This run uses the IHP SG13G2 PDK with a modified .lib file. The gates' delay, capacitance and power values were changed, so the results differ from those of the original IHP SG13G2. The other PDK files (.lef, .gds, wire RC) are unchanged.

`config.mk`:
```
export PLATFORM = ihp-sg13g2
export DESIGN_NAME = start_pulse_recover
export DESIGN_NICKNAME = d
export VERILOG_FILES = /design/src/rtl/start_pulse_recover.sv
export SDC_FILE = /design/constraint.sdc
export NUM_CORES = 1
export LEC_CHECK = 0
export BUFFER_PORTS_ARGS = -buffer_cell sg13g2_buf_2
export CELL_PAD_IN_SITES_DETAIL_PLACEMENT = 0
export CELL_PAD_IN_SITES_GLOBAL_PLACEMENT = 1
export CORE_ASPECT_RATIO = 0.7
export CORE_MARGIN = 20
export CORE_UTILIZATION = 40
export CTS_BUF_LIST = sg13g2_buf_8
export DETAILED_ROUTE_END_ITERATION = 6
export LIB_FILES = /design/modified/sg13g2_stdcell_typ_1p20V_25C.lib
export PLACE_DENSITY_LB_ADDON = 0.1
export SYNTH_ARGS = -nofsm -noshare
export SYNTH_HDL_FRONTEND = slang
export SYNTH_SLANG_ARGS = --single-unit
export TNS_END_PERCENT = 30
```
`constraint.sdc`:
```
create_clock -name clk -period 0.9 [get_ports clk]
set_input_delay 0.09 -clock clk [delete_from_list [all_inputs] [get_ports clk]]
set_output_delay 0.09 -clock clk [all_outputs]
set_load 0.02 [all_outputs]
```
`src/rtl/start_pulse_recover.sv`:
```
// Qualifies a stretched, asynchronous start level into a single-cycle start strobe,
// with glitch rejection, an over-long window flag and a low-gap re-arm rule.
module start_pulse_recover #(
  parameter int MIN_WIDTH = 4,
  parameter int MAX_WIDTH = 64,
  parameter int GAP       = 4
) (
  input  logic       clk,
  input  logic       rst_n,
  input  logic       start_data,
  output logic       start_pulse,
  output logic       start_err,
  output logic       busy,
  output logic [7:0] start_count
);

  typedef enum logic [1:0] {IDLE, QUALIFY, HIGH_WAIT, LOW_GAP} state_t;

  localparam logic [6:0] MIN_W = 7'(MIN_WIDTH);
  localparam logic [6:0] MAX_W = 7'(MAX_WIDTH);
  localparam logic [6:0] GAP_W = 7'(GAP);
  localparam logic [6:0] W_SAT = 7'd127;

  state_t     state_q, state_d;
  logic       q1_q, q2_q;
  logic [6:0] wcnt_q, wcnt_d;
  logic [6:0] gcnt_q, gcnt_d;
  logic       start_pulse_q, start_pulse_d;
  logic       start_err_q, start_err_d;
  logic [7:0] start_count_q, start_count_d;
  logic       s;

  assign s = q2_q;

  always_comb begin
    state_d       = state_q;
    wcnt_d        = wcnt_q;
    gcnt_d        = gcnt_q;
    start_pulse_d = 1'b0;
    start_err_d   = 1'b0;
    start_count_d = start_count_q;
    case (state_q)
      IDLE: begin
        if (s) begin
          state_d = QUALIFY;
          wcnt_d  = 7'd1;
        end
      end
      QUALIFY: begin
        if (!s) begin
          state_d = IDLE;
          wcnt_d  = 7'd0;
        end else if (wcnt_q + 7'd1 == MIN_W) begin
          state_d       = HIGH_WAIT;
          wcnt_d        = wcnt_q + 7'd1;
          start_pulse_d = 1'b1;
          start_count_d = start_count_q + 8'd1;
        end else begin
          wcnt_d = wcnt_q + 7'd1;
        end
      end
      HIGH_WAIT: begin
        if (s) begin
          // Saturation keeps the MAX_W -> MAX_W+1 step from recurring in one window.
          if (wcnt_q != W_SAT) begin
            wcnt_d = wcnt_q + 7'd1;
          end
          if (wcnt_q == MAX_W) begin
            start_err_d = 1'b1;
          end
        end else begin
          state_d = LOW_GAP;
          gcnt_d  = 7'd1;
          wcnt_d  = 7'd0;
        end
      end
      LOW_GAP: begin
        if (s) begin
          gcnt_d = 7'd0;
        end else if (gcnt_q + 7'd1 == GAP_W) begin
          state_d = IDLE;
          gcnt_d  = 7'd0;
        end else begin
          gcnt_d = gcnt_q + 7'd1;
        end
      end
      default: begin
        state_d = IDLE;
        wcnt_d  = 7'd0;
        gcnt_d  = 7'd0;
      end
    endcase
  end

  always_ff @(posedge clk or negedge rst_n) begin
    if (!rst_n) begin
      q1_q          <= 1'b0;
      q2_q          <= 1'b0;
      state_q       <= IDLE;
      wcnt_q        <= 7'd0;
      gcnt_q        <= 7'd0;
      start_pulse_q <= 1'b0;
      start_err_q   <= 1'b0;
      start_count_q <= 8'd0;
    end else begin
      q1_q          <= start_data;
      q2_q          <= q1_q;
      state_q       <= state_d;
      wcnt_q        <= wcnt_d;
      gcnt_q        <= gcnt_d;
      start_pulse_q <= start_pulse_d;
      start_err_q   <= start_err_d;
      start_count_q <= start_count_d;
    end
  end

  assign start_pulse = start_pulse_q;
  assign start_err   = start_err_q;
  assign busy        = (state_q != IDLE);
  assign start_count = start_count_q;

endmodule

```
`ihp-sg13g2_excerpts/config.mk`:
```
# From ihp-sg13g2/config.mk (excerpt)
# The design's config.mk overrides what is set with ?=.
export DONT_USE_CELLS += \
sg13g2_lgcp_1 \
sg13g2_sighold \
sg13g2_slgcp_1 \
sg13g2_dfrbp_2
export IO_PLACER_V ?= Metal2
export IO_PLACER_H ?= Metal3
export CORE_MARGIN ?= 17.5
export PLACE_DENSITY ?= 0.65
export MIN_ROUTING_LAYER    ?= Metal2
export MAX_ROUTING_LAYER    ?= Metal5
```
`ihp-sg13g2_excerpts/tech.lef`:
```
# From ihp-sg13g2/lef/sg13g2_tech.lef (excerpt)
LAYER Metal2
  TYPE ROUTING ;
  DIRECTION VERTICAL ;
  PITCH 0.48 ;
  WIDTH 0.20 ;
END Metal2
LAYER Metal3
  TYPE ROUTING ;
  DIRECTION HORIZONTAL ;
  PITCH 0.42 ;
  WIDTH 0.20 ;
END Metal3
LAYER Metal4
  TYPE ROUTING ;
  DIRECTION VERTICAL ;
  PITCH 0.48 ;
  WIDTH 0.20 ;
END Metal4
LAYER Metal5
  TYPE ROUTING ;
  DIRECTION HORIZONTAL ;
  PITCH 0.42 ;
  WIDTH 0.20 ;
END Metal5
# From ihp-sg13g2/lef/sg13g2_stdcell.lef (excerpt)
SITE CoreSite
  CLASS CORE ;
  SIZE 0.48 BY 3.78 ;
END CoreSite
```
`ihp-sg13g2_excerpts/setRC.tcl`:
```
# From ihp-sg13g2/setRC.tcl (excerpt)
# Resistance in kohm and capacitance in pF, per um of wire. Final timing uses extracted values instead.
set_layer_rc -layer Metal2 -resistance 2.53519E-03 -capacitance 1.69121E-04
set_layer_rc -layer Metal3 -resistance 1.54329E-03 -capacitance 1.82832E-04
set_layer_rc -layer Metal4 -resistance 6.31424E-04 -capacitance 1.66454E-04
set_layer_rc -layer Metal5 -resistance 6.84051E-04 -capacitance 8.57431E-05
set_wire_rc -signal -resistance 2.07259E-03 -capacitance 1.73072E-04
set_wire_rc -clock -resistance 2.48603E-03 -capacitance 1.44812E-04
```
`ihp-sg13g2_excerpts/modified/cells.lib`:
```
/* modified .lib: these are not the original PDK's values */
/* An excerpt, not the whole library; the values are the modified ones that the flow read. Cells:
   for some kinds of gate, the type with the most instances after synthesis (run 1). It also covers
   part of the worst setup path after synthesis (run 1). Some of that path's arcs have their delay
   table, with only the index points near the path's slews and loads. Where several tables fit an
   arc's edges, the slowest sets its delay; tables that set no delay on this path are left out. The
   other tables are samples, cut to their first index points. Other cells, attributes and tables are
   omitted. */
/* /design/modified/sg13g2_stdcell_typ_1p20V_25C.lib (modified) */
library (sg13g2_stdcell_typ_1p20V_25C) {
  delay_model : table_lookup;
  capacitive_load_unit (1,pf);
  leakage_power_unit : "1pW";
  time_unit : "1ns";
  voltage_unit : "1V";
  input_threshold_pct_fall : 50;
  input_threshold_pct_rise : 50;
  nom_voltage : 1.2;
  output_threshold_pct_fall : 50;
  output_threshold_pct_rise : 50;
  slew_lower_threshold_pct_fall : 20;
  slew_lower_threshold_pct_rise : 20;
  slew_upper_threshold_pct_fall : 80;
  slew_upper_threshold_pct_rise : 80;
  power_lut_template (POWER_7x7ds1) {
    variable_1 : input_transition_time;
    variable_2 : total_output_net_capacitance;
  }
  lu_table_template (TIMING_DELAY_7x7ds1) {
    variable_1 : input_net_transition;
    variable_2 : total_output_net_capacitance;
  }
  power_lut_template (passive_POWER_7x1ds1) {
    variable_1 : input_transition_time;
  }
  cell (sg13g2_a21oi_1) {
    area : 9.072;
    cell_leakage_power : 57.2385;
    pin (Y) {
      direction : "output";
      function : "!((A1*A2)+B1)";
      timing () {
        related_pin : "A1";
        timing_sense : negative_unate;
        timing_type : combinational;
        cell_rise (TIMING_DELAY_7x7ds1) {
          index_1 ("0.0186, 0.0966");
          index_2 ("0.001, 0.0234, 0.039");
          values ( \
            "0.0286152, 0.109009, 0.163929", \
            "0.0443152, 0.128809, 0.183988" \
          );
        }
      }
    }
    pin (A1) {
      direction : "input";
      capacitance : 0.0030742;
      rise_capacitance : 0.00304564;
      fall_capacitance : 0.00310276;
    }
    pin (A2) {
      direction : "input";
      capacitance : 0.00311048;
      rise_capacitance : 0.00315774;
      fall_capacitance : 0.00306322;
    }
    pin (B1) {
      direction : "input";
      capacitance : 0.00293586;
      rise_capacitance : 0.00300778;
      fall_capacitance : 0.00286395;
    }
  }
  cell (sg13g2_and2_1) {
    area : 9.072;
    cell_leakage_power : 68.805;
    pin (X) {
      direction : "output";
      function : "(A*B)";
      timing () {
        related_pin : "A";
        timing_sense : positive_unate;
        timing_type : combinational;
        cell_rise (TIMING_DELAY_7x7ds1) {
          index_1 ("0.0186, 0.0966");
          index_2 ("0.001, 0.0234, 0.039");
          values ( \
            "0.0497231, 0.101311, 0.134089", \
            "0.0738654, 0.126184, 0.158904" \
          );
        }
      }
    }
    pin (A) {
      direction : "input";
      capacitance : 0.00254256;
      rise_capacitance : 0.00254437;
      fall_capacitance : 0.00254074;
    }
    pin (B) {
      direction : "input";
      capacitance : 0.00253612;
      rise_capacitance : 0.0025895;
      fall_capacitance : 0.00248274;
    }
  }
  cell (sg13g2_buf_1) {
    area : 7.2576;
    cell_leakage_power : 73.9124;
    pin (X) {
      direction : "output";
      function : "A";
    }
    pin (A) {
      direction : "input";
      capacitance : 0.00271607;
      rise_capacitance : 0.00275128;
      fall_capacitance : 0.00268086;
    }
  }
  cell (sg13g2_buf_4) {
    area : 14.5152;
    pin (X) {
      direction : "output";
      function : "A";
      timing () {
        related_pin : "A";
        timing_sense : positive_unate;
        timing_type : combinational;
        cell_fall (TIMING_DELAY_7x7ds1) {
          index_1 ("0.0186, 0.0966");
          index_2 ("0.001, 0.0936, 0.156");
          values ( \
            "0.0649424, 0.131712, 0.168541", \
            "0.103839, 0.171657, 0.20865" \
          );
        }
      }
    }
    pin (A) {
      direction : "input";
      capacitance : 0.00444258;
      rise_capacitance : 0.00463104;
      fall_capacitance : 0.00425413;
    }
  }
  cell (sg13g2_dfrbpq_1) {
    area : 48.9888;
    cell_leakage_power : 316.52;
    pin (Q) {
      direction : "output";
      function : "IQ";
      timing () {
        related_pin : "CLK";
        timing_sense : non_unate;
        timing_type : rising_edge;
        cell_fall (TIMING_DELAY_7x7ds1) {
          index_1 ("0.0186, 0.0966");
          index_2 ("0.001, 0.0234");
          values ( \
            "0.131142, 0.17775", \
            "0.16311, 0.209825" \
          );
        }
      }
    }
    pin (CLK) {
      direction : "input";
      capacitance : 0.00354519;
      rise_capacitance : 0.00380077;
      fall_capacitance : 0.00324701;
      internal_power () {
        rise_power (passive_POWER_7x1ds1) {
          index_1 ("0.0186, 0.0966");
          values ( \
            "0.0118201, 0.0114067" \
          );
        }
      }
    }
    pin (D) {
      direction : "input";
      capacitance : 0.00181711;
      rise_capacitance : 0.0018042;
      fall_capacitance : 0.00183004;
    }
    pin (RESET_B) {
      direction : "input";
      capacitance : 0.00651092;
      rise_capacitance : 0.00652364;
      fall_capacitance : 0.00650033;
    }
    ff (IQ,IQN) {
      clear : "RESET_B'";
      clocked_on : "CLK";
      next_state : "D";
    }
  }
  cell (sg13g2_inv_1) {
    area : 5.4432;
    cell_leakage_power : 29.6115;
    pin (Y) {
      direction : "output";
      function : "!(A)";
      timing () {
        related_pin : "A";
        timing_sense : negative_unate;
        timing_type : combinational;
        cell_rise (TIMING_DELAY_7x7ds1) {
          index_1 ("0.0186, 0.0966");
          index_2 ("0.001, 0.0234, 0.039");
          values ( \
            "0.0141896, 0.0585789, 0.0884145", \
            "0.027485, 0.0878915, 0.118916" \
          );
        }
      }
    }
    pin (A) {
      direction : "input";
      capacitance : 0.00272408;
      rise_capacitance : 0.00277324;
      fall_capacitance : 0.00267492;
    }
  }
  cell (sg13g2_mux2_1) {
    area : 18.144;
    cell_leakage_power : 137.95;
    pin (X) {
      direction : "output";
      function : "(!S*A0)+(S*A1)";
      timing () {
        related_pin : "A0";
        timing_sense : positive_unate;
        timing_type : combinational;
        cell_rise (TIMING_DELAY_7x7ds1) {
          index_1 ("0.0186, 0.0966");
          index_2 ("0.001, 0.0234, 0.039");
          values ( \
            "0.0567666, 0.107509, 0.139404", \
            "0.0822841, 0.133266, 0.16523" \
          );
        }
      }
    }
    pin (A0) {
      direction : "input";
      capacitance : 0.00322544;
      rise_capacitance : 0.00327469;
      fall_capacitance : 0.00317617;
    }
    pin (A1) {
      direction : "input";
      capacitance : 0.00334615;
      rise_capacitance : 0.0033952;
      fall_capacitance : 0.00329709;
    }
    pin (S) {
      direction : "input";
      capacitance : 0.00585836;
      rise_capacitance : 0.00591204;
      fall_capacitance : 0.00580467;
    }
  }
  cell (sg13g2_nand2_1) {
    area : 7.2576;
    cell_leakage_power : 38.9979;
    pin (Y) {
      direction : "output";
      function : "!(A*B)";
      internal_power () {
        related_pin : "B";
        rise_power (POWER_7x7ds1) {
          index_1 ("0.0186, 0.0966, 0.174");
          index_2 ("0.001, 0.0234");
          values ( \
            "0.00170715, 0.00183627", \
            "0.00157364, 0.00171714", \
            "0.00167546, 0.00166317" \
          );
        }
      }
    }
    pin (A) {
      direction : "input";
      capacitance : 0.0026262;
      rise_capacitance : 0.00266415;
      fall_capacitance : 0.00258824;
    }
    pin (B) {
      direction : "input";
      capacitance : 0.00271009;
      rise_capacitance : 0.00281739;
      fall_capacitance : 0.00260278;
    }
  }
  cell (sg13g2_nand3b_1) {
    area : 12.7008;
    pin (Y) {
      direction : "output";
      function : "!(!A_N*B*C)";
      timing () {
        related_pin : "A_N";
        timing_sense : positive_unate;
        timing_type : combinational;
        cell_fall (TIMING_DELAY_7x7ds1) {
          index_1 ("0.0186, 0.0966");
          index_2 ("0.001, 0.0234, 0.039");
          values ( \
            "0.0632029, 0.177667, 0.255124", \
            "0.0893985, 0.203879, 0.281557" \
          );
        }
      }
    }
    pin (A_N) {
      direction : "input";
      capacitance : 0.00202253;
      rise_capacitance : 0.00204979;
      fall_capacitance : 0.00199526;
    }
    pin (B) {
      direction : "input";
      capacitance : 0.00270551;
      rise_capacitance : 0.0028017;
      fall_capacitance : 0.00260932;
    }
    pin (C) {
      direction : "input";
      capacitance : 0.00272075;
      rise_capacitance : 0.00283115;
      fall_capacitance : 0.00261036;
    }
  }
  cell (sg13g2_nor2_1) {
    area : 7.2576;
    cell_leakage_power : 37.3156;
    pin (Y) {
      direction : "output";
      function : "!(A+B)";
    }
    pin (A) {
      direction : "input";
      capacitance : 0.003588;
      rise_capacitance : 0.00355437;
      fall_capacitance : 0.00362163;
    }
    pin (B) {
      direction : "input";
      capacitance : 0.00344449;
      rise_capacitance : 0.00353147;
      fall_capacitance : 0.0033575;
    }
  }
  cell (sg13g2_nor4_2) {
    area : 21.7728;
    pin (Y) {
      direction : "output";
      function : "!(A+B+C+D)";
      timing () {
        related_pin : "D";
        timing_sense : negative_unate;
        timing_type : combinational;
        cell_rise (TIMING_DELAY_7x7ds1) {
          index_1 ("0.0186, 0.0966, 0.174");
          index_2 ("0.001, 0.0468");
          values ( \
            "0.0466994, 0.254935", \
            "0.0649029, 0.274148", \
            "0.0783075, 0.294627" \
          );
        }
      }
    }
    pin (A) {
      direction : "input";
      capacitance : 0.00679548;
      rise_capacitance : 0.00671697;
      fall_capacitance : 0.00687397;
    }
    pin (B) {
      direction : "input";
      capacitance : 0.00674625;
      rise_capacitance : 0.00672578;
      fall_capacitance : 0.00676671;
    }
    pin (C) {
      direction : "input";
      capacitance : 0.00669303;
      rise_capacitance : 0.00672618;
      fall_capacitance : 0.00665988;
    }
    pin (D) {
      direction : "input";
      capacitance : 0.00653008;
      rise_capacitance : 0.00674804;
      fall_capacitance : 0.00631213;
    }
  }
  cell (sg13g2_o21ai_1) {
    area : 9.072;
    cell_leakage_power : 79.7832;
    pin (Y) {
      direction : "output";
      function : "!((A1+A2)*B1)";
      timing () {
        related_pin : "A1";
        timing_sense : negative_unate;
        timing_type : combinational;
        cell_rise (TIMING_DELAY_7x7ds1) {
          index_1 ("0.0186, 0.0966");
          index_2 ("0.001, 0.0234, 0.039");
          values ( \
            "0.0554784, 0.18561, 0.274717", \
            "0.0791391, 0.212507, 0.301848" \
          );
        }
      }
      internal_power () {
        related_pin : "B1";
        rise_power (POWER_7x7ds1) {
          index_1 ("0.0186, 0.0966");
          index_2 ("0.001, 0.0234, 0.039");
          values ( \
            "0.00246838, 0.00321691, 0.0032058", \
            "0.00224484, 0.0028729, 0.0029297" \
          );
        }
      }
    }
    pin (A1) {
      direction : "input";
      capacitance : 0.00313554;
      rise_capacitance : 0.00322169;
      fall_capacitance : 0.0030494;
    }
    pin (A2) {
      direction : "input";
      capacitance : 0.00310676;
      rise_capacitance : 0.00328061;
      fall_capacitance : 0.0029329;
    }
    pin (B1) {
      direction : "input";
      capacitance : 0.00298496;
      rise_capacitance : 0.00306865;
      fall_capacitance : 0.00290127;
    }
  }
  cell (sg13g2_or3_1) {
    area : 12.7008;
    cell_leakage_power : 46.3307;
    pin (X) {
      direction : "output";
      function : "(A+B+C)";
      timing () {
        related_pin : "A";
        timing_sense : positive_unate;
        timing_type : combinational;
        cell_rise (TIMING_DELAY_7x7ds1) {
          index_1 ("0.0186, 0.0966, 0.174");
          index_2 ("0.001, 0.0234");
          values ( \
            "0.0600375, 0.122943", \
            "0.0980611, 0.161334", \
            "0.123912, 0.1882" \
          );
        }
      }
    }
    pin (A) {
      direction : "input";
      capacitance : 0.00300931;
      rise_capacitance : 0.00302158;
      fall_capacitance : 0.00299705;
    }
    pin (B) {
      direction : "input";
      capacitance : 0.00293205;
      rise_capacitance : 0.00297468;
      fall_capacitance : 0.00288942;
    }
    pin (C) {
      direction : "input";
      capacitance : 0.00278757;
      rise_capacitance : 0.00289929;
      fall_capacitance : 0.00267586;
    }
  }
  cell (sg13g2_xnor2_1) {
    area : 14.5152;
    cell_leakage_power : 122.703;
    pin (Y) {
      direction : "output";
      function : "!(A^B)";
      timing () {
        related_pin : "B";
        timing_sense : positive_unate;
        timing_type : combinational;
        when : "A";
        cell_fall (TIMING_DELAY_7x7ds1) {
          index_1 ("0.0966, 0.174");
          index_2 ("0.001, 0.0234");
          values ( \
            "0.0758893, 0.144263", \
            "0.091066, 0.160285" \
          );
        }
      }
    }
    pin (A) {
      direction : "input";
      capacitance : 0.00719589;
      rise_capacitance : 0.00723837;
      fall_capacitance : 0.00715341;
    }
    pin (B) {
      direction : "input";
      capacitance : 0.00651304;
      rise_capacitance : 0.0065403;
      fall_capacitance : 0.00648577;
    }
  }
}
```
The following results are with the modified .lib, not the original.
The excerpt's cells in the synthesized netlist (run 1)
{ "synth_cells_by_type": {"columns": ["cell", "count", "total_area_um2"], "rows": [
  ["dfrbpq_1", 28, 1371.7],
  ["o21ai_1", 18, 163.3],
  ["nand2_1", 18, 130.6],
  ["nor2_1", 15, 108.9],
  ["a21oi_1", 12, 108.9],
  ["inv_1", 7, 38.1],
  ["xnor2_1", 6, 87.1],
  ["and2_1", 6, 54.4],
  ["buf_1", 6, 43.5],
  ["nand3b_1", 3, 38.1],
  ["or3_1", 3, 38.1],
  ["mux2_1", 2, 36.3],
  ["nor4_2", 1, 21.8],
  ["buf_4", 1, 14.5],
  ["types not in the excerpt (15)", 61, 667.5],
  ["all cells", 187, 2922.8]
]} }

Cell delays on the worst setup path before layout (run 1)
No wires, ideal clock.
{ "synth_launch": {"path_kind": "register -> register", "launch_clk_at_ns": 0.0000} }
{ "synth_path_arcs": {"columns": ["cell", "arc", "edges", "in_slew_ns", "load_cap_pF", "cell_delay_ns", "t_out_ns"], "rows": [
  ["dfrbpq_1", "CLK->Q", "rise->fall", 0.0000, 0.0101, 0.1425, 0.1425],
  ["buf_8", "A->X", "fall->fall", 0.0345, 0.0229, 0.0815, 0.2240],
  ["nand3b_1", "A_N->Y", "fall->fall", 0.0257, 0.0042, 0.0822, 0.3062],
  ["buf_4", "A->X", "fall->fall", 0.0574, 0.0169, 0.0958, 0.4020],
  ["nand2b_2", "A_N->Y", "fall->fall", 0.0304, 0.0096, 0.0910, 0.4930],
  ["nor4_2", "D->Y", "fall->rise", 0.0561, 0.0180, 0.1328, 0.6258],
  ["nand4_1", "D->Y", "rise->fall", 0.1597, 0.0065, 0.1401, 0.7659],
  ["xnor2_1", "B->Y", "fall->fall", 0.1000, 0.0018, 0.0791, 0.8450]
]} }
{ "synth_path_end": {"arrival_ns": 0.8450, "required_ns": 0.7973, "path_slack_ns": -0.0477} }

The following results are with the modified .lib, not the original.
==> results of run 1 <==
==> sequential cells by signal, indices dropped and copies added, names as in the netlist <==
| signal | cells |
|---|---|
| start_count | 8 |
| gcnt_q | 7 |
| state_q | 2 |
| wcnt_q | 7 |
| q2_q | 1 |
| q1_q | 1 |
| start_err | 1 |
| start_pulse | 1 |
==> worst max-delay path: cells and delay by family, from the launching register on <==
kind | cells | cell delay, ns
and+or+nand+nor | 4 | 0.50
DFF | 1 | 0.17
xor gates and xnor gates | 1 | 0.09
==> metrics by stage <==
stage,utilization (%),cell area (um^2)
2_1_floorplan,-,2920
3_3_place_gp,46.3,3200
3_5_place_dp,46.3,3200
4_1_cts,48.1,3330
5_1_grt,48.7,3370
6_report,48.7,3370
==> cells in the mapped netlist <==
library cell  number
nand4_1            7
nand2b_1           4
buf_2              1
nor3_1             7
and2_1             6
nor2_1            15
xor2_1             3
or2_1              3
inv_1              7
nand2_1           18
xnor2_1            6
nor2b_1            5
nor4_1             3
a21oi_1           12
or3_1              3
buf_4              1
o21ai_1           18
and4_1             1
a221oi_1           3
buf_8              2
nand2b_2           1
a21o_1             4
mux2_1             2
buf_1              6
nand3_1           12
nand3b_1           3
a22oi_1            5
dfrbpq_1          28
nor4_2             1
==> final cells by class <==
class | count | share of cell area (%)
timing repair buffer | 52 | 12.7
clock buffer | 5 | 3.50
inverter | 7 | 1.13
sequential | 28 | 40.9
multi-input combinational | 142 | 41.8
==> routing by layer <==
metal,vias to the layer above,global-route usage (%)
Metal4,2,0.238
Metal5,-,0
Metal3,61,7.64
Metal2,689,12.2
Metal1,774,-
==> power by group through the flow <==
stage | Combinational [mW] | Clock, mW | Sequential (mW)
5_1_grt | 1.02 | 0.850 | 2.20
2_1_floorplan | 0.593 | 0 | 2.19
3_3_place_gp | 0.866 | 0 | 2.18
6_report | 0.926 | 0.784 | 2.17
3_5_place_dp | 0.895 | 0 | 2.18
4_1_cts | 0.908 | 0.809 | 2.16
==> timing repair <==
action	CTS	global route
setup buffers	0	2
hold buffers	0	0
gates resized for setup	1	9
setup endpoints to repair	3	7
pin swaps	0	5
==> kinds of logic after synthesis <==
logic type | count (synthesis)
AO/OA/AOI/OAI | 42
multiplexers | 2
AND/OR/NAND/NOR | 89
flip-flops | 28
buffers and inverters | 17
XOR/XNOR | 9
==> final timing paths <==
check | startpoint | endpoint | slack, ns | depth (start not counted)
worst max-delay path | q2_q$_DFF_PN0_ | start_count[7]$_DFFE_PN0P_ | 0.05 | 5
worst min-delay path | start_data | q1_q$_DFF_PN0_ | 0.02 | 1
worst max register to register | q2_q$_DFF_PN0_ | start_count[7]$_DFFE_PN0P_ | 0.05 | 5
worst min register to register | q1_q$_DFF_PN0_ | q2_q$_DFF_PN0_ | 0.17 | 0
max in group asynchronous | rst_n | gcnt_q[1]$_DFFE_PN0P_ | 0.50 | 2
min in group asynchronous | rst_n | q1_q$_DFF_PN0_ | 0.16 | 1
==> flow_summary_export.csv, run 1 <==
group,metric,value,unit
synthesis,yosys.area.top_type_share,46.9,%
synthesis,yosys_warnings,1,
floorplan,fp.dieW,142,um
worst_setup_path,crit_required,0.96,ns
sta,drv_fanout,0,
pwr,pwr_density_cell,1150,nW/um^2
worst_setup_path,worstPathMaxFanout,5,
clock_network,cts.path.max_buffers,2,
sta,rsz0062_at_grt,"yes",
grt,antenna_found_initial,0,
routing,vias,1526,
pwr,p_sw,989,uW
sta,setup_slack,0.0452,ns
synthesis,synth.largest_area_cell,"dfrbpq_1",
routing,wl_metal2,2.78,mm
flow_run,maxCapViolations,0,
sta,worstMarginPinSlew,0.265,ns
clock_network,clockRootBuffer,"buf_8",
placed_design,place.gp.congestion,0.473,
clock_network,cts_htree_levels,2,
synthesis,netlist_area,2920,um^2
routing,ant_nets,0,
routing,firstDrtPassIters,4,
clock_network,clkTransAtPathRegs,0.03,ns
routing,metal3RoutedLength,2.36,mm
worst_setup_path,crit_slowest_cell,"dfrbpq_2",
routing,wl,5.44,mm
worst_setup_path,worstSetupPathType,"reg2reg",
sta,slew_violations,0,
routing,drt-vias-per-instance,6.52,
floorplan,rows,18,
placed_design,portBuffers,13,
synthesis,synth_comb_area_leader,"simple AND/OR/NAND/NOR gates",
synthesis,seq_area_frac_synth,46.9,%
finish,stdcell_count,234,
status,status,"finished, final reports clean",
pwr,fin_total_pwr,3.88,mW
pwr,p_leak,131,nW
pwr,pwr-share-comb,23.9,%
clock_network,cts.sinks,28,
worst_setup_path,start_kind,"flop",
placed_design,placed_cells,227,
floorplan,die_area,15900,um^2
sta,tns,0,ns
synthesis,postSynthCellCount,187,
floorplan,nWellTaps,0,
finish,area_delta_synth_final,15.3,%
worst_setup_path,end_kind,"flop",
clock_network,cts_tree,"built",
grt,grt_pass1_vias,1455,
sta,setup_viol,0,
routing,drtIter0Drc,96,
routing,avgRoutedWirePerCell,23.3,um
pwr,switching_share,25.5,%
synthesis,ys_top_cells_by_area,"dfrbpq_1, o21ai_1, nand2_1",
sta,hold_ws,0.0181,ns
floorplan,fp.coreArea,6920,um^2
finish,seqCellArea,1380,um^2
worst_setup_path,worst_ep_arrival_time,0.91,ns
worst_setup_path,max_stage_delay,0.17,ns
grt,grt_overflow_total,0,
placed_design,pre_cts_slack,-0.0467,ns
clock_network,cts_buffers,5,
synthesis,synth-compound-area-share,14.4,%
synthesis,synth.avg_cell_area,15.6,um^2
sta,final.min_clock_period,0.855,ns
finish,final_nets,239,
synthesis,synth_cell_types,29,
sta,finalHoldViolCount,0,
finish,final_common_cell,"buf_1",
worst_setup_path,crit_chain,"nand3b_1 -> nand2b_2 -> nor4_2 -> nand4_1 -> xnor2_1",
grt,grt_max_degree,9,
floorplan,die_y,112,um
sta,fin_skew,0.00360,ns
sta,slew_headroom,89.4,%
pwr,ir_drop,5.35,mV
synthesis,syn_nets,190,
floorplan,start_util,42.2,%
pwr,clkPwrFrac,20.2,%
finish,fillers,404,
finish,layout_common_cells,"buf_1, dfrbpq_1, buf_2, nand2_1, o21ai_1",
grt,grt_use_total,4.88,%
finish,multi_input_area,1410,um^2
finish,drive_above_1_share,15.4,%
floorplan,io-pin-count,14,
routing,drc_errors,0,
synthesis,synthSimpleGateAreaFrac,27.7,%
sta,period_share,95.0,%
pwr,p_int,2.89,mW
synthesis,synth.area.mux_share,1.24,%
sta,fmax,1170,MHz
finish,antenna_cells,0,
grt,grt_pass1_wl,8.76,mm
routing,wl_metal4,295,um
clock_network,clock_latency,0.16,ns
synthesis,synth_xor_area_share,4.47,%
pwr,pwr-share-seq,55.9,%
placed_design,post-dp-hpwl,4.23,mm
worst_hold_path,hold_path.class,"in2reg",
synthesis,synth-seq-cells,28,
Power figures use the tool's default switching activity.
==> run 2, diff against run 1 <==
--- a/config.mk
+++ b/config.mk
@@ -10,7 +10,7 @@
 export CELL_PAD_IN_SITES_GLOBAL_PLACEMENT = 1
 export CORE_ASPECT_RATIO = 0.7
 export CORE_MARGIN = 20
-export CORE_UTILIZATION = 40
+export CORE_UTILIZATION = 35
 export CTS_BUF_LIST = sg13g2_buf_8
 export DETAILED_ROUTE_END_ITERATION = 6
 export LIB_FILES = /design/modified/sg13g2_stdcell_typ_1p20V_25C.lib
The following results are with the modified .lib, not the original.
==> run 2 against run 1 <==
Against the previous run: power is 0.84% higher; largest power group unchanged; register-to-register slack worse by 0.04 ns; critical path depth stayed put; cell count is 1.7% lower; clock-buffer cell count stayed put; critical endpoint is now wcnt_q[0]$_DFFE_PN0P_; combinational power is 2% higher; routed wire length is 0.86% higher; clock power is 2% higher.
==> flow_summary_export.csv, run 2 (synthesis gave the netlist of run 1 again) <==
group,metric,value,unit
clock_network,ctsHoldBuffers,0,
worst_setup_path,crit_family,"simple AND/OR/NAND/NOR gates",
placed_design,portBuffers,13,
sta,final.min_clock_period,0.894,ns
floorplan,fp.dieW,149,um
routing,vias,1455,
floorplan,start_util,37.4,%
status,status,"finished, final reports clean",
clock_network,cts.sinks,28,
routing,wl,5.49,mm
routing,avgRoutedWirePerCell,23.9,um
finish,final_nets,235,
sta,drv_fanout,0,
clock_network,cts_htree_levels,2,
routing,drc_errors,0,
grt,grt_pass1_wl,9.02,mm
pwr,p_leak,160,nW
sta,fin_skew,0.00473,ns
worst_setup_path,max_stage_delay,0.22,ns
sta,period_share,99.3,%
placed_design,post-dp-hpwl,4.20,mm
worst_setup_path,end_kind,"flop",
grt,grt_overflow_total,0,
routing,drt-vias-per-instance,6.33,
finish,antenna_cells,0,
sta,setup_viol,0,
finish,layout_common_cells,"dfrbpq_1, buf_2, buf_1, o21ai_1, nand2_1",
clock_network,cts_buffers,5,
clock_network,cts.path.max_buffers,2,
worst_setup_path,worst_ep_arrival_time,0.94,ns
worst_setup_path,worstSetupPathType,"reg2reg",
clock_network,clock_latency,0.16,ns
finish,stdcell_count,230,
pwr,ir_drop,8.79,mV
finish,drive_above_1_share,17.0,%
floorplan,nWellTaps,0,
worst_setup_path,worstPathMaxFanout,6,
floorplan,fp.coreArea,7830,um^2
sta,fmax,1120,MHz
worst_setup_path,critical_path_buf_inv_count,1,
grt,grt_pass1_vias,1508,
placed_design,placed_cells,221,
worst_setup_path,start_kind,"flop",
finish,largest_reg_flops,8,
worst_hold_path,hold_path.class,"in2reg",
clock_network,clkTransAtPathRegs,0.03,ns
sta,finalHoldViolCount,0,
clock_network,clockRootBuffer,"buf_8",
sta,rsz0062_at_grt,"yes",
grt,grt_use_total,4.47,%
sta,slew_violations,0,
grt,antenna_found_initial,0,
routing,ant_nets,0,
worst_setup_path,crit_slowest_cell,"dfrbpq_1",
floorplan,die_y,116,um
routing,drtIter0Drc,102,
worst_setup_path,crit_chain,"nand3_1 -> buf_1 -> or2_1 -> a21o_1 -> a221oi_1",
sta,worstMarginPinSlew,0.256,ns
grt,grt_max_degree,9,
floorplan,io-pin-count,14,
finish,area_delta_synth_final,15.4,%
flow_run,maxCapViolations,0,
floorplan,rows,19,
clock_network,cts_tree,"built",
routing,firstDrtPassIters,4,
finish,fin_area,3370,um^2
placed_design,dpl_cell_area,3180,um^2
pwr,pwr_density_cell,1160,nW/um^2
worst_setup_path,crit_required,0.95,ns
placed_design,place.gp.congestion,0.469,
sta,slew_headroom,89.8,%
floorplan,die_area,17400,um^2
[run 2: worst paths after layout]
check / start / endpoint / slack, ns / cells past startpoint
max: wcnt_q[1]$_DFFE_PN0P_ / wcnt_q[0]$_DFFE_PN0P_ / 0.006 / 5
min: start_data / q1_q$_DFF_PN0_ / 0.02 / 1
min in group asynchronous: rst_n / start_count[7]$_DFFE_PN0P_ / 0.18 / 1
max in group asynchronous: rst_n / wcnt_q[0]$_DFFE_PN0P_ / 0.48 / 2
min reg2reg: q1_q$_DFF_PN0_ / q2_q$_DFF_PN0_ / 0.17 / 0
max reg2reg: wcnt_q[1]$_DFFE_PN0P_ / wcnt_q[0]$_DFFE_PN0P_ / 0.006 / 5
[run 2: routing by layer]
| metal | up-vias | wire length (um) | global-route usage [%] |
|---|---|---|---|
| Metal1 | 770 | - | - |
| Metal2 | 663 | 2890 | 10.8 |
| Metal3 | 22 | 2510 | 7.45 |
| Metal4 | 0 | 89 | 0 |
| Metal5 | - | 0 | 0 |
[run 2: worst register-to-register path: cells and delay by family, from the launching register on]
| family | cells | stage delay [ns] |
|---|---|---|
| buffers and inverters | 1 | 0.12 |
| AOI/OAI and AO/OA | 2 | 0.16 |
| and+or+nand+nor | 2 | 0.29 |
| DFF | 1 | 0.22 |
[run 2: stage by stage]
stage	hold WS (ns)	utilization, %	setup WS (ns)	TNS, ns	power [mW]
2_1_floorplan	0.117	-	-0.0477	-0.0594	2.78
3_3_place_gp	0.159	40.6	-0.0325	-0.0381	3.07
3_5_place_dp	0.159	40.6	-0.0314	-0.0314	3.08
4_1_cts	0.00671	42.4	-0.00724	-0.00724	3.90
5_1_grt	0.00117	43.1	-0.0406	-0.182	4.09
6_report	0.0157	43.1	0.00638	0	3.91
[run 2: area by class of cell]
class,instances,area (um^2)
inverter,7,38.1
timing repair buffer,48,426
multi-input combinational,142,1410
clock buffer,5,118
fill,486,4450
sequential,28,1380
[run 2: repair_timing]
item	in CTS	in global routing
pin swaps	3	4
setup buffers	0	4
gates cloned	0	0
gates resized for setup	4	8
setup endpoints to repair	3	14
[run 2: power by group]
part / switching [mW] / internal [mW]
logic: 0.518 / 0.424
clock network: 0.347 / 0.449
registers: 0.127 / 2.05
total: 0.993 / 2.92
==> run 3, diff against run 2 <==
--- a/config.mk
+++ b/config.mk
@@ -15,6 +15,7 @@
 export DETAILED_ROUTE_END_ITERATION = 6
 export LIB_FILES = /design/modified/sg13g2_stdcell_typ_1p20V_25C.lib
 export PLACE_DENSITY_LB_ADDON = 0.1
+export RECOVER_POWER = 25
 export SYNTH_ARGS = -nofsm -noshare
 export SYNTH_HDL_FRONTEND = slang
 export SYNTH_SLANG_ARGS = --single-unit
The following results are with the modified .lib, not the original.
==> run 3 against run 2 <==
Against the previous run: sequential power about the same; critical path type unchanged; combinational power about the same; die area unchanged; clock power about the same; routed wire length decreased by 0.15%; power about the same; maximum frequency increased by 0.24%; clock skew about the same.
==> flow_summary_export.csv, run 3 (synthesis gave the netlist of run 1 again) <==
group,metric,value,unit
grt,grt_overflow_total,0,
clock_network,cts_buffers,5,
sta,rsz0062_at_grt,"yes",
sta,fmax,1120,MHz
routing,wl,5.48,mm
worst_hold_path,hold_path.class,"in2reg",
flow_run,maxCapViolations,0,
sta,tns,0,ns
placed_design,post-dp-hpwl,4.20,mm
finish,final_util,43.1,%
finish,layout_common_cells,"dfrbpq_1, buf_1, buf_2, o21ai_1, nand2_1",
finish,antenna_cells,0,
floorplan,start_util,37.4,%
sta,worstMarginPinSlew,0.256,ns
pwr,ir_drop,8.88,mV
sta,finalHoldViolCount,0,
routing,ant_nets,0,
placed_design,place.gp.congestion,0.469,
worst_setup_path,worstPathMaxFanout,6,
finish,largest_reg_flops,8,
worst_setup_path,crit_family,"simple AND/OR/NAND/NOR gates",
finish,final_common_cell,"dfrbpq_1",
clock_network,cts.path.max_buffers,2,
worst_setup_path,max_stage_delay,0.22,ns
finish,final_nets,235,
sta,final.min_clock_period,0.891,ns
worst_setup_path,crit_chain,"nand3_1 -> buf_1 -> or2_1 -> a21o_1 -> a221oi_1",
finish,area_delta_synth_final,15.3,%
clock_network,clock_latency,0.16,ns
routing,wl_metal2,2.89,mm
sta,fin_skew,0.00448,ns
grt,grt_max_degree,9,
clock_network,ctsHoldBuffers,0,
routing,top_layer,"Metal4",
clock_network,cts.sinks,28,
finish,stdcell_count,230,
routing,metal3RoutedLength,2.49,mm
worst_setup_path,end_kind,"flop",
pwr,p_leak,160,nW
grt,grt_pass1_vias,1508,
worst_setup_path,rrSetupSlack,0.009,ns
placed_design,portBuffers,13,
finish,drive_above_1_share,16.1,%
pwr,pwr_density_cell,1160,nW/um^2
routing,drc_errors,0,
worst_setup_path,timing.rr.end,"wcnt_q[0]$_DFFE_PN0P_",
routing,vias,1453,
clock_network,cts_tree,"built",
sta,slew_headroom,89.8,%
floorplan,rows,19,
worst_setup_path,r2r-start,"wcnt_q[1]$_DFFE_PN0P_",
grt,grt_pass1_wl,9.02,mm
routing,drtIter0Drc,102,
routing,avgRoutedWirePerCell,23.8,um
worst_setup_path,cp-endpoint,"wcnt_q[0]$_DFFE_PN0P_",
clock_network,cts_htree_levels,2,
floorplan,fp.dieW,149,um
sta,hold_ws,0.0160,ns
sta,drv_fanout,0,
worst_setup_path,cp.depth,5,
worst_setup_path,critical_path_buf_inv_count,1,
worst_setup_path,worst_ep_arrival_time,0.94,ns
pwr,fin_total_pwr,3.91,mW
floorplan,die_y,116,um
worst_setup_path,ff2ff_path_depth,5,
sta,setup_viol,0,
worst_setup_path,worstSetupPathType,"reg2reg",
floorplan,nWellTaps,0,
floorplan,die_area,17400,um^2
finish,fillers,486,
routing,firstDrtPassIters,4,
clock_network,clkTransAtPathRegs,0.03,ns
sta,slew_violations,0,
worst_setup_path,crit_start,"wcnt_q[1]$_DFFE_PN0P_",
floorplan,io-pin-count,14,
worst_setup_path,start_kind,"flop",
routing,wl_metal4,102,um
clock_network,clockRootBuffer,"buf_8",
grt,antenna_found_initial,0,
placed_design,placed_cells,221,
status,status,"finished, final reports clean",
worst_setup_path,crit_slowest_cell,"dfrbpq_1",
sta,period_share,99.1,%
floorplan,fp.coreArea,7830,um^2
routing,drt-vias-per-instance,6.32,
worst_setup_path,crit_required,0.95,ns
grt,grt_use_total,4.47,%
==> run 3: changes by cell type in the layout (fill, tap and decap cells not counted) <==
| cell | before | now |
|---|---|---|
| buf_1 | 21 | 23 |
| buf_2 | 25 | 23 |
==> run 3: per-layer routing <==
metal   vias to the layer above  global-route usage (%)
Metal5                        -                       0
Metal2                      657                    10.8
Metal1                      771                       -
Metal3                       25                    7.45
Metal4                        0                       0
==> run 3: how the worst min path moves through the flow <==
stage | cells after the start | to | from
6_report | 1 | q1_q$_DFF_PN0_ | start_data
5_1_grt | 1 | q1_q$_DFF_PN0_ | start_data
4_1_cts | 1 | q1_q$_DFF_PN0_ | start_data
3_5_place_dp | 0 | q2_q$_DFF_PN0_ | q1_q$_DFF_PN0_
3_3_place_gp | 0 | q2_q$_DFF_PN0_ | q1_q$_DFF_PN0_
2_1_floorplan | 0 | q1_q$_DFF_PN0_ | start_data
==> run 3: final cells by class <==
| class | instances | area [um^2] | share of cell area [%] |
|---|---|---|---|
| multi-input cells | 142 | 1410 | 41.9 |
| flip-flops and latches | 28 | 1380 | 40.9 |
| inverters | 7 | 38.1 | 1.13 |
| repair buffers | 48 | 423 | 12.5 |
| clock buffers | 5 | 118 | 3.50 |
==> run 3: what timing repair did <==
action	CTS	global route
resized for setup	4	8
setup buffers	0	4
setup endpoints to repair	3	14
pin swaps	3	4
==> run 3: stage by stage <==
stage	worst slack (ns)	instance area [um^2]
2_1_floorplan	-0.0477	2920
3_3_place_gp	-0.0325	3180
3_5_place_dp	-0.0314	3180
4_1_cts	-0.00724	3310
5_1_grt	-0.0406	3370
6_report	0.00853	3370
==> run 3: worst register-to-register path: stages, from the launching register on <==
cell and delay, ns:
dfrbpq_1 0.22, nand3_1 0.16, buf_1 0.12, or2_1 0.13, a21o_1 0.08, a221oi_1 0.08
==> run 3: power breakdown <==
group          switching, mW  internal, mW  total, mW
registers              0.127          2.05       2.18
clock network          0.348         0.449      0.797
logic                  0.517         0.422      0.939
